--- src/rtl/multicycle_control_unit.sv ---
// Multi-cycle control unit: a Moore FSM that walks each instruction through
// fetch/decode/execute/memory/writeback, waits on mem_ready, and parks in a
// sticky FAULT state when memory stops answering.
// Ports: clk, reset (sync, active-high); opcode (IR[31:26]); mem_ready;
// datapath controls (pc_write*, pc_source, i_or_d, mem_read/write, ir_write,
// reg_dst, link, mem_to_reg, reg_write, alu_src_a/b, alu_op);
// status (instr_done, illegal_op, bus_error, state).
module multicycle_control_unit #(
  parameter int unsigned ALUOP_W     = 3,
  parameter int unsigned MEM_TIMEOUT = 15
) (
  input  logic               clk,
  input  logic               reset,
  input  logic [5:0]         opcode,
  input  logic               mem_ready,
  output logic               pc_write,
  output logic               pc_write_eq,
  output logic               pc_write_ne,
  output logic [1:0]         pc_source,
  output logic               i_or_d,
  output logic               mem_read,
  output logic               mem_write,
  output logic               ir_write,
  output logic               reg_dst,
  output logic               link,
  output logic               mem_to_reg,
  output logic               reg_write,
  output logic               alu_src_a,
  output logic [1:0]         alu_src_b,
  output logic [ALUOP_W-1:0] alu_op,
  output logic               instr_done,
  output logic               illegal_op,
  output logic               bus_error,
  output logic [3:0]         state
);

  // Counter must hold MEM_TIMEOUT; keep one bit when the timeout is disabled.
  localparam int unsigned CNT_W = (MEM_TIMEOUT > 0) ? $clog2(MEM_TIMEOUT + 1) : 1;

  localparam logic [5:0] OP_R    = 6'b000000;
  localparam logic [5:0] OP_ADDI = 6'b001000;
  localparam logic [5:0] OP_LW   = 6'b100011;
  localparam logic [5:0] OP_SW   = 6'b101011;
  localparam logic [5:0] OP_BEQ  = 6'b010101;
  localparam logic [5:0] OP_BNE  = 6'b010100;
  localparam logic [5:0] OP_J    = 6'b000010;
  localparam logic [5:0] OP_JAL  = 6'b000011;

  localparam logic [ALUOP_W-1:0] ALU_ADD   = ALUOP_W'(0);
  localparam logic [ALUOP_W-1:0] ALU_SUB   = ALUOP_W'(1);
  localparam logic [ALUOP_W-1:0] ALU_FUNCT = ALUOP_W'(2);

  typedef enum logic [3:0] {
    S_FETCH    = 4'd0,
    S_DECODE   = 4'd1,
    S_MEM_ADDR = 4'd2,
    S_MEM_RD   = 4'd3,
    S_MEM_WB   = 4'd4,
    S_MEM_WR   = 4'd5,
    S_EXEC     = 4'd6,
    S_ALU_WB   = 4'd7,
    S_BRANCH   = 4'd8,
    S_JUMP     = 4'd9,
    S_ADDI_EX  = 4'd10,
    S_ADDI_WB  = 4'd11,
    S_FAULT    = 4'd15
  } state_e;

  state_e           state_q, state_d;
  logic [CNT_W-1:0] cnt_q, cnt_d;
  logic             waiting;

  // State and wait-counter registers
  always_ff @(posedge clk) begin
    if (reset) begin
      state_q <= S_FETCH;
      cnt_q   <= '0;
    end else begin
      state_q <= state_d;
      cnt_q   <= cnt_d;
    end
  end

  // Next-state, wait counter and Moore output decode
  always_comb begin
    state_d     = state_q;
    waiting     = 1'b0;
    pc_write    = 1'b0;
    pc_write_eq = 1'b0;
    pc_write_ne = 1'b0;
    pc_source   = 2'b00;
    i_or_d      = 1'b0;
    mem_read    = 1'b0;
    mem_write   = 1'b0;
    ir_write    = 1'b0;
    reg_dst     = 1'b0;
    link        = 1'b0;
    mem_to_reg  = 1'b0;
    reg_write   = 1'b0;
    alu_src_a   = 1'b0;
    alu_src_b   = 2'b00;
    alu_op      = ALU_ADD;
    instr_done  = 1'b0;
    illegal_op  = 1'b0;
    bus_error   = 1'b0;
    state       = 4'(state_q);

    case (state_q)
      S_FETCH: begin
        waiting   = 1'b1;
        mem_read  = 1'b1;
        alu_src_b = 2'b01;
        // PC/IR load only in the completing cycle so each fetch updates once
        ir_write  = mem_ready;
        pc_write  = mem_ready;
        if (mem_ready) state_d = S_DECODE;
      end
      S_DECODE: begin
        alu_src_b = 2'b11;
        case (opcode)
          OP_R:          state_d = S_EXEC;
          OP_ADDI:       state_d = S_ADDI_EX;
          OP_LW, OP_SW:  state_d = S_MEM_ADDR;
          OP_BEQ, OP_BNE: state_d = S_BRANCH;
          OP_J, OP_JAL:  state_d = S_JUMP;
          default: begin
            illegal_op = 1'b1;
            instr_done = 1'b1;
            state_d    = S_FETCH;
          end
        endcase
      end
      S_MEM_ADDR: begin
        alu_src_a = 1'b1;
        alu_src_b = 2'b10;
        state_d   = (opcode == OP_SW) ? S_MEM_WR : S_MEM_RD;
      end
      S_MEM_RD: begin
        waiting  = 1'b1;
        mem_read = 1'b1;
        i_or_d   = 1'b1;
        if (mem_ready) state_d = S_MEM_WB;
      end
      S_MEM_WB: begin
        reg_write  = 1'b1;
        mem_to_reg = 1'b1;
        instr_done = 1'b1;
        state_d    = S_FETCH;
      end
      S_MEM_WR: begin
        waiting   = 1'b1;
        mem_write = 1'b1;
        i_or_d    = 1'b1;
        if (mem_ready) begin
          instr_done = 1'b1;
          state_d    = S_FETCH;
        end
      end
      S_EXEC: begin
        alu_src_a = 1'b1;
        alu_op    = ALU_FUNCT;
        state_d   = S_ALU_WB;
      end
      S_ALU_WB: begin
        reg_dst    = 1'b1;
        reg_write  = 1'b1;
        instr_done = 1'b1;
        state_d    = S_FETCH;
      end
      S_ADDI_EX: begin
        alu_src_a = 1'b1;
        alu_src_b = 2'b10;
        state_d   = S_ADDI_WB;
      end
      S_ADDI_WB: begin
        reg_write  = 1'b1;
        instr_done = 1'b1;
        state_d    = S_FETCH;
      end
      S_BRANCH: begin
        alu_src_a   = 1'b1;
        alu_op      = ALU_SUB;
        pc_source   = 2'b01;
        pc_write_eq = (opcode == OP_BEQ);
        pc_write_ne = (opcode == OP_BNE);
        instr_done  = 1'b1;
        state_d     = S_FETCH;
      end
      S_JUMP: begin
        pc_write   = 1'b1;
        pc_source  = 2'b10;
        reg_write  = (opcode == OP_JAL);
        link       = (opcode == OP_JAL);
        instr_done = 1'b1;
        state_d    = S_FETCH;
      end
      S_FAULT: begin
        bus_error = 1'b1;
      end
      default: state_d = S_FETCH;
    endcase

    // Timeout only fires when memory is still silent; a late ready wins
    if ((MEM_TIMEOUT != 0) && waiting && !mem_ready &&
        (cnt_q == CNT_W'(MEM_TIMEOUT)))
      state_d = S_FAULT;

    if (state_d != state_q)
      cnt_d = '0;
    else if (waiting && !mem_ready)
      cnt_d = cnt_q + CNT_W'(1);
    else
      cnt_d = cnt_q;

    // Reset cycle: nothing leaves the block, so no write strobe can fire
    if (reset) begin
      pc_write    = 1'b0;
      pc_write_eq = 1'b0;
      pc_write_ne = 1'b0;
      pc_source   = 2'b00;
      i_or_d      = 1'b0;
      mem_read    = 1'b0;
      mem_write   = 1'b0;
      ir_write    = 1'b0;
      reg_dst     = 1'b0;
      link        = 1'b0;
      mem_to_reg  = 1'b0;
      reg_write   = 1'b0;
      alu_src_a   = 1'b0;
      alu_src_b   = 2'b00;
      alu_op      = '0;
      instr_done  = 1'b0;
      illegal_op  = 1'b0;
      bus_error   = 1'b0;
      state       = 4'd0;
    end
  end

endmodule

--- config.mk ---
export PLATFORM = ihp-sg13g2
export DESIGN_NAME = multicycle_control_unit
export DESIGN_NICKNAME = d
export VERILOG_FILES = /design/src/rtl/multicycle_control_unit.sv
export SDC_FILE = /design/constraint.sdc
export NUM_CORES = 1
export LEC_CHECK = 0
export BUFFER_PORTS_ARGS = -buffer_cell sg13g2_buf_4
export CORE_AREA = 20 20 83 86
export CTS_BUF_LIST = sg13g2_buf_8 sg13g2_buf_16
export DETAILED_ROUTE_END_ITERATION = 10
export DIE_AREA = 0 0 103 106
export PLACE_DENSITY = 0.72
export SLEW_MARGIN = 20
export SYNTH_ARGS = -nofsm -noshare
export SYNTH_HDL_FRONTEND = slang
export SYNTH_SLANG_ARGS = --single-unit
--- constraint.sdc ---
create_clock -name clk -period 3.1 [get_ports clk]
set_clock_uncertainty 0.05 [all_clocks]
set_input_delay 0.155 -clock clk [delete_from_list [all_inputs] [get_ports clk]]
set_output_delay 0.155 -clock clk [all_outputs]
set_load 0.005 [all_outputs]
==> results of run 1 <==
[area by class of cell]
type                            count  area (um^2)  share of cell area (%)
Multi-Input combinational cell    121         1210                    52.1
Clock buffer                        3         70.8                    3.06
Timing Repair Buffer               42          544                    23.5
Tie cell                            9         65.3                    2.82
Inverter                            6         36.3                    1.57
Sequential cell                     8          392                    16.9
[sequential cells by signal, summed over array words and instances (netlist names)]
name     count
state_q      4
cnt_q        4
[logic make-up after synthesis]
kind of cell / synth area share [%]
and+or+nand+nor: 48.0
AOI/OAI and AO/OA: 12.0
buffers and inverters: 10.8
DFF: 21.7
xor gates and xnor gates: 5.62
other: 0.802
muxes: 1.00
[cells in the final DEF, fill, tap and decap left out, types with 3 or more instances in the layout]
master	Yosys	layout
xor2_1	5	5
or2_1	3	3
tiehi	1	8
nor4_1	7	7
buf_1	4	9
a221oi_1	3	3
nor3_1	12	12
buf_4	1	33
and2_1	6	6
inv_1	4	4
nor2_1	23	23
nand2_1	8	8
nor2b_1	6	6
and3_1	6	6
buf_8	3	3
dfrbpq_1	8	8
a21oi_1	4	4
nand3_1	5	5
o21ai_1	10	10
nand4_1	5	5
[report_power, final]
| group | switching, mW | internal (mW) | total, mW |
|---|---|---|---|
| registers | 0.00192 | 0.143 | 0.145 |
| logic | 0.0265 | 0.0236 | 0.0501 |
| clock network | 0.0262 | 0.0710 | 0.0973 |
[worst paths after layout]
check,depth (start not counted),from,slack (ns),end
min,2,cnt_q[3],0.29,cnt_q[3]
min reg2reg,2,cnt_q[3],0.29,cnt_q[3]
max reg2reg,8,state_q[1],1.50,cnt_q[2]
max,8,state_q[1],1.50,cnt_q[2]
[layer usage]
metal | wire (um) | up-vias | share of wire (%) | GRT usage, %
Metal5 | 0 | - | 0 | 0
Metal4 | 166 | 0 | 3.8 | 0
Metal3 | 1890 | 46 | 43 | 8.59
Metal2 | 2350 | 513 | 53 | 15.7
Metal1 | - | 594 | - | -
[worst reg2reg max path: stages, from the launching register on]
cell and delay, ns:
dfrbpq_1 0.21, buf_1 0.16, buf_1 0.16, nor2_1 0.10
or2_2 0.18, and4_2 0.13, nor4_2 0.15, a22oi_1 0.18
nor3_1 0.14
==> summary.md, run 1 <==
| Metric | Value |
|---|---|
| Post-synthesis sequential area ratio | `between 20 and 25%` |
| Clock latency on the worst-skew pair | `0.12 ns` |
| Max-slew headroom | `between 90% and 100%` |
| Mapped cell area | `about 0.0018 mm^2` |
| Post CTS Setup Buffer Count | `0` |
| Status | `completed` |
| Startpoint types | `flip-flop` |
| H-tree levels | `1` |
| Most frequent CP cell | `buf_1` |
| Mapped Cells | `around 150` |
| Root Driver | `buf_8` |
| GRT Resource Usage Total | `between 5 and 6%` |
| Dpl ws | `~1.6 ns` |
| Total number of yosys warnings | `1` |
| Max Cap Viol | `0` |
| TritonCTS Buffers | `3` |
| Placed Instances | `about 190` |
| Resize count post-CTS | `0` |
| Row count | `16` |
| DIE AREA | `around 0.011 mm^2` |
| Hold Vio Cnt, Final | `0` |
| CP peak stage delay | `between 0.2 and 0.25 ns` |
| First-pass GRT wire length | `between 7 and 8 mm` |
| Fillers | `220` |
| Setup_tns | `0 ns` |
| IO buf count | `33` |
| Initial core utilization | `47.9%` |
| Hold slack | `roughly 0.29 ns` |
| Largest net degree at the start of global routing | `9` |
| WL final | `between 4 and 5 mm` |
| Nets | `200` |
| N_diodes | `0` |
| Synth area leaders | `dfrbpq_1, nor2_1, nor3_1, o21ai_1, nor4_1` |
| FMAX | `about 630 MHz` |
| Critical Path Fanout Max | `6` |
| Placed instance area | `between 0.002 and 0.0025 mm^2` |
| CTS sink count | `8` |
| # setup viols final | `0` |
| Crit end category | `flip-flop` |
| Vias | `1153` |
| Ports | `35` |
| Grt ovf | `0` |
| Non-Filler Instances | `around 190` |
| Clock buffer depth | `2` |
| DP HPWL | `about 3.7 mm` |
| Synth Flop Type | `dfrbpq_1` |
| RePlAce Congestion | `0.553` |
| Reg clk slew, reported paths | `roughly 0.020 ns` |
| Syn_area_per_cell | `roughly 12 um^2` |
| Worst Path Buf+Inv | `2` |
| TAP cells | `0` |
| Max-fanout violation count | `0` |
| Hold buffers post-CTS | `0` |
| Die H | `between 100 and 150 um` |
| Unrepaired setup endpoints after global routing | `no` |
| Critical Path Slowest Stage Cell | `dfrbpq_1` |
| Pwr per Cell Area | `about 130 mW/mm^2` |
| Share of layout cells above drive strength 1 | `approximately a quarter` |
| Yosys top cell area share | `~22%` |
| Drt drc | `0` |
| Yosys top cell by area | `dfrbpq_1` |
| Critical path type | `reg -> reg` |
| Total chip power | `approximately 0.29 mW` |
| CTS tree | `done` |
| Delay-heaviest family, CP | `simple AND/OR/NAND/NOR gates` |
| Worst path cell trace | `buf_1 -> buf_1 -> nor2_1 -> or2_2 -> and4_2 -> nor4_2 -> a22oi_1 -> nor3_1` |
| Period minus WS final | `approximately 1.6 ns` |
| Yosys cell types | `36` |
| Finished Core Util | `between 60% and 70%` |
| Top-count cell post-synth | `nor2_1` |
| Layout area overhead | `28.0%` |
| Worst min path class | `reg -> reg` |
| Leak | `roughly 100 nW` |
| Vias per std cell | `6.10` |
| WL/cell | `approximately 23 um` |
| Core Box Area | `0.00377 mm^2` |
| Final WS setup | `1.50 ns` |
| Die extent in x | `about 100 um` |
| CP required | `between 3 and 4 ns` |
| Final period utilization | `51.5%` |
| Seq cells post-synth | `8` |
| CP arrival | `approximately 1.5 ns` |
| Initial antenna violation count | `0` |
| Top cells by instance count after synthesis | `nor2_1, nor3_1, o21ai_1` |
| Maximum vdd drop | `around 0.0011 V` |
| 1st-iter DRT viols | `96` |
| Vias in the first global route | `1149` |
| Slew Limit Fails | `0` |
| Final ANT Viol Nets | `0` |
| Slew @ Worst Pin | `0.228 ns` |
| Post-route design area | `between 0.002 and 0.0025 mm^2` |
| Number of iterations in the first detailed-routing pass | `4` |
Power figures use the tool's default switching activity.
==> run 2, diff against run 1 <==
- ABC_AREA: unset -> 1
- PLACE_DENSITY: 0.72 -> 0.69
- clock period: 3.1 -> 1.65 ns (I/O delays scaled with it)
==> summary.md, run 2 <==
| Metric | Value |
|---|---|
| Top cells by instance count after synthesis | `nand2_1, nor2_1, inv_1` |
| CP arrival | `~1.4 ns` |
| FMAX | `679 MHz` |
| Clock latency on the worst-skew pair | `between 0.1 and 0.15 ns` |
| Die extent in x | `just over 100 um` |
| Crit end category | `flip-flop` |
| Yosys cell types | `23` |
| Vias | `between 1000 and 1500` |
| IO buf count | `33` |
| Die H | `between 100 and 150 um` |
| Finished Core Util | `60.5%` |
| 1st-iter DRT viols | `46` |
| Worst R2R Path Depth | `10` |
| Critical path type | `reg -> reg` |
| TritonCTS Buffers | `3` |
| Slew @ Worst Pin | `~0.22 ns` |
| Unrepaired setup endpoints after global routing | `no` |
| WL/cell | `approximately 20 um` |
| Number of iterations in the first detailed-routing pass | `4` |
| CTS sink count | `8` |
| Critical Path Fanout Max | `7` |
| Most frequent cells in the layout | `nand2_1, buf_4, nor2_1, inv_1, nand3_1` |
| Metal2 wire length | `approximately 2.2 mm` |
| CTS tree | `done` |
| WL final | `between 4 and 5 mm` |
| Initial core utilization | `about 45%` |
| Initial antenna violation count | `0` |
| GRT Resource Usage Total | `under 10%` |
| Layout area overhead | `33.9%` |
| Syn_area_per_cell | `~10 um^2` |
| Mapped cell area | `between 0.0015 and 0.002 mm^2` |
| DP HPWL | `~3.8 mm` |
| Critical Path Slowest Stage Cell | `dfrbpq_1` |
| Placed instance area | `0.00221 mm^2` |
| Largest regs | `cnt_q: 4 flops, state_q: 4 flops` |
| Delay-heaviest family, CP | `simple AND/OR/NAND/NOR gates` |
| Root Driver | `buf_8` |
| Final ANT Viol Nets | `0` |
| Drt drc | `0` |
| # setup viols final | `0` |
| Yosys top cell by area | `dfrbpq_1` |
| Fillers | `244` |
| Status | `completed` |
| Total chip power | `about 0.54 mW` |
| Hold EP | `state_q[2]` |
| Metal4 WL post-DR | `approximately 110 um` |
| Post CTS Setup Buffer Count | `0` |
| Hold Path Cell Cnt | `3` |
| Max Cap Viol | `0` |
| N_diodes | `0` |
| Largest net degree at the start of global routing | `8` |
| Hold Vio Cnt, Final | `0` |
| Worst min path class | `in -> reg` |
| Max-fanout violation count | `0` |
| DIE AREA | `0.0109 mm^2` |
| TAP cells | `0` |
| Leak | `102 nW` |
| Share of layout cells above drive strength 1 | `between 20 and 30%` |
| Synth Flop Type | `dfrbpq_1` |
| FF-to-FF Start | `state_q[1]` |
| Startpoint types | `flip-flop` |
| Ports | `35` |
| Vias in the first global route | `roughly 1200` |
| Row count | `16` |
| Reg clk slew, reported paths | `about 0.020 ns` |
| Yosys top cell area share | `between 20% and 30%` |
| Synth area leaders | `dfrbpq_1, nand2_1, nor2_1, nand3_1, inv_1` |
| RePlAce Congestion | `0.533` |
| Slew Limit Fails | `0` |
| Setup_tns | `0 ns` |
| Nets | `222` |
| CP peak stage delay | `around 0.28 ns` |
| CP required | `around 1.6 ns` |
| Core Box Area | `0.00377 mm^2` |
| Maximum vdd drop | `between 0.006 and 0.007 V` |
| Grt ovf | `0` |
| Reg2reg end | `cnt_q[1]` |
| Top-count cell post-synth | `nand2_1` |
| Routed wl Metal3 | `~2.0 mm` |
| Period minus WS final | `roughly 1.5 ns` |
| Pwr per Cell Area | `~240 mW/mm^2` |
| Vias per std cell | `5.37` |
| Worst hold start | `reset` |
| Most common library cell in the layout ignoring fill and taps | `nand2_1` |
| Total number of yosys warnings | `1` |
| Worst Path Buf+Inv | `1` |
| Final period utilization | `between 80% and 90%` |
| Mapped Cells | `170` |
| First-pass GRT wire length | `just under 7 mm` |
| Seq cells post-synth | `8` |
| Clock buffer depth | `2` |
| Post-route design area | `approximately 0.0023 mm^2` |
| Post-synthesis sequential area ratio | `a little under a quarter` |
| Max-slew headroom | `between 90% and 100%` |
| Worst reg-to-reg setup slack | `~0.18 ns` |
| Resize count post-CTS | `0` |
| H-tree levels | `1` |
| Hold buffers post-CTS | `0` |
| Worst path cell trace | `nand2_2 -> inv_2 -> nand2_2 -> nand3_1 -> nand3_1 -> nand2_2 -> nand2_1 -> nand2_1 -> nand3_1 -> nor3_1` |
run 2: worst register-to-register path, stage delays in order (launching register included):
cell and delay (ns):
dfrbpq_1 0.28, nand2_2 0.13, inv_2 0.05, nand2_2 0.07, nand3_1 0.07, nand3_1 0.20, nand2_2 0.07, nand2_1 0.07
nand2_1 0.05, nand3_1 0.15, nor3_1 0.13
run 2: metrics by stage:
step           hold WS, ns  worst slack (ns)  cells
2_1_floorplan        0.172             0.466    177
3_3_place_gp         0.290             0.218    208
3_5_place_dp         0.290             0.169    208
4_1_cts              0.215             0.168    211
5_1_grt              0.243            0.0178    211
6_report             0.215             0.178    211
run 2: where the power goes:
group	internal (mW)	switching, mW
Clock	0.133	0.0510
Combinational	0.0377	0.0459
Sequential	0.269	0.00363
run 2: cells by family after synthesis:
kind of cell	count (synthesis)	share of synthesized area, %
xor gates and xnor gates	3	2.55
buffers and inverters	30	11.2
AOI/OAI and AO/OA	13	7.23
and+or+nand+nor	114	55.2
DFF	8	23.0
other	2	0.851
run 2: worst max-delay path by stage:
| stage | depth (start not counted) | from | slack (ns) | endpoint |
|---|---|---|---|---|
| after global routing | 10 | state_q[1] | 0.02 | cnt_q[1] |
| after CTS | 10 | state_q[1] | 0.17 | cnt_q[1] |
| after detailed placement | 10 | state_q[1] | 0.17 | cnt_q[1] |
| after global placement | 10 | state_q[1] | 0.22 | cnt_q[1] |
| final | 10 | state_q[1] | 0.18 | cnt_q[1] |
| after floorplan | 11 | state_q[1] | 0.47 | cnt_q[0] |
run 2: cell type report:
| class | count | area, um^2 | share of cell area [%] |
|---|---|---|---|
| clock buffers | 3 | 70.8 | 3.10 |
| flip-flops and latches | 8 | 392 | 17.2 |
| inverters | 25 | 147 | 6.43 |
| multi-input cells | 130 | 1110 | 48.5 |
| tie cells | 9 | 65.3 | 2.86 |
| repair buffers | 36 | 501 | 21.9 |
run 2: routing by layer:
metal	share of wire, %	track usage (%)	vias to the layer above
Metal3	47	9.32	22
Metal4	2.6	0	0
Metal2	50	13.8	509
Metal1	-	-	603
Metal5	0	0	-
==> run 3, diff against run 2 <==
- CORE_AREA: 20 20 83 86 -> unset
- CORE_ASPECT_RATIO: unset -> 0.8
- CORE_MARGIN: unset -> 20
- CORE_UTILIZATION: unset -> 35
- DIE_AREA: 0 0 103 106 -> unset
- PLACE_DENSITY: 0.69 -> 0.57
- SKIP_LAST_GASP: unset -> 1
==> summary.md, run 3 (same netlist as run 2, synthesis figures left out) <==
| Metric | Value |
|---|---|
| GRT Resource Usage Total | `roughly 5.4%` |
| Register area | `392 um^2` |
| Max-fanout violation count | `0` |
| Reg clk slew, reported paths | `around 0.02 ns` |
| Initial core utilization | `between 30% and 40%` |
| Layout area overhead | `35.6%` |
| Crit end category | `flip-flop` |
| Clock latency on the worst-skew pair | `0.12 ns` |
| RePlAce Congestion | `0.491` |
| Fillers | `297` |
| Slew @ Worst Pin | `between 0.2 and 0.25 ns` |
| Root Driver | `buf_8` |
| Vias | `approximately 1100` |
| Period minus WS final | `1.45 ns` |
| Delay-heaviest family, CP | `simple AND/OR/NAND/NOR gates` |
| Hold slack | `between 0.2 and 0.25 ns` |
| Critical path type | `reg -> reg` |
| Worst min path class | `in -> reg` |
| # setup viols final | `0` |
| CP required | `roughly 1.6 ns` |
| Worst Path Buf+Inv | `2` |
| WL/cell | `~21 um` |
| Worst path cell trace | `nand2_2 -> inv_2 -> nand2_2 -> nand3_1 -> nand3_1 -> nand2_1 -> inv_1 -> nand3_1 -> nand2_1 -> nor3_1` |
| Hold Vio Cnt, Final | `0` |
| IO buf count | `33` |
| Status | `completed` |
| Area of the multi-input gates | `approximately 0.0011 mm^2` |
| TritonCTS Buffers | `3` |
| Maximum vdd drop | `approximately 0.0055 V` |
| CTS sink count | `8` |
| Vias per std cell | `5.21` |
| Slew Limit Fails | `0` |
| Grt ovf | `0` |
| Drt drc | `0` |
| Die extent in x | `around 120 um` |
| Number of iterations in the first detailed-routing pass | `4` |
| Ports | `35` |
| Hold buffers post-CTS | `0` |
| Final ANT Viol Nets | `0` |
| H-tree levels | `1` |
| Unrepaired setup endpoints after global routing | `no` |
| Dpl ws | `0.152 ns` |
| CP peak stage delay | `0.28 ns` |
| TAP cells | `0` |
| Startpoint types | `flip-flop` |
| Vias in the first global route | `1203` |
| Post CTS Setup Buffer Count | `0` |
| 1st-iter DRT viols | `approximately 50` |
| Largest regs | `cnt_q: 4 flops, state_q: 4 flops` |
| Final period utilization | `between 80% and 90%` |
| N_diodes | `0` |
| Leak | `around 140 nW` |
| Non-Filler Instances | `214` |
| First-pass GRT wire length | `approximately 7.3 mm` |
| DIE AREA | `around 0.012 mm^2` |
| Critical Path Slowest Stage Cell | `dfrbpq_1` |
| CP arrival | `1.39 ns` |
| Pwr per Cell Area | `around 240 mW/mm^2` |
| Max Cap Viol | `0` |
| Placed Instances | `208` |
| Nets | `roughly 230` |
| FMAX | `slightly below 700 MHz` |
| Core Box Area | `0.00441 mm^2` |
| Clock buffer depth | `2` |
| WL final | `roughly 4.5 mm` |
| Critical Path Fanout Max | `7` |
| Most common library cell in the layout ignoring fill and taps | `nand2_1` |
| Row count | `15` |
| Die H | `around 100 um` |
| Most frequent cells in the layout | `nand2_1, buf_4, nor2_1, inv_1, nand3_1` |
| Initial antenna violation count | `0` |
| Share of layout cells above drive strength 1 | `~26%` |
| Max-slew headroom | `between 90 and 100%` |
| Largest net degree at the start of global routing | `9` |
| Final WS setup | `approximately 0.2 ns` |
| Setup_tns | `0 ns` |
| DP HPWL | `around 4 mm` |
| CTS tree | `done` |
| Resize count post-CTS | `0` |
| Most frequent CP cell | `nand3_1` |
[run 3: final cells by class]
| type | instances | share of cell area, % |
|---|---|---|
| Clock buffer | 3 | 3.06 |
| Timing Repair Buffer | 39 | 22.9 |
| Inverter | 25 | 6.35 |
| Tie cell | 9 | 2.82 |
| Multi-Input combinational cell | 130 | 47.9 |
| Sequential cell | 8 | 16.9 |
[run 3: through the flow]
stage	total power, mW	util (%)	instance area (um^2)
detailed placement	0.359	50.2	2210
finish	0.548	52.5	2310
CTS	0.548	51.8	2280
global placement	0.359	50.2	2210
global route	0.572	52.5	2310
floorplan	0.320	-	1760
[run 3: final timing paths]
kind,endpoint,from,slack [ns],depth (start not counted)
max,cnt_q[2],state_q[1],0.20,10
min reg2reg,cnt_q[2],cnt_q[2],0.30,2
min,cnt_q[0],reset,0.21,4
max reg2reg,cnt_q[2],state_q[1],0.20,10
[run 3: routing by layer]
metal	routed length (um)	track usage, %	part of all wire, %
Metal2	2240	12.1	50
Metal3	2150	9.62	48
Metal4	73	0	1.6
Metal5	0	0	0
[run 3: power breakdown]
part / internal, mW / switching (mW)
sequential: 0.269 / 0.00358
combinational: 0.0407 / 0.0481
clock: 0.133 / 0.0533
total: 0.443 / 0.105
[run 3: worst reg2reg max path, delay by kind of cell (launching register included)]
family / cells / stage delay [ns]
AND/OR/NAND/NOR: 8 / 0.88
buffers and inverters: 2 / 0.12
flip-flops: 1 / 0.28
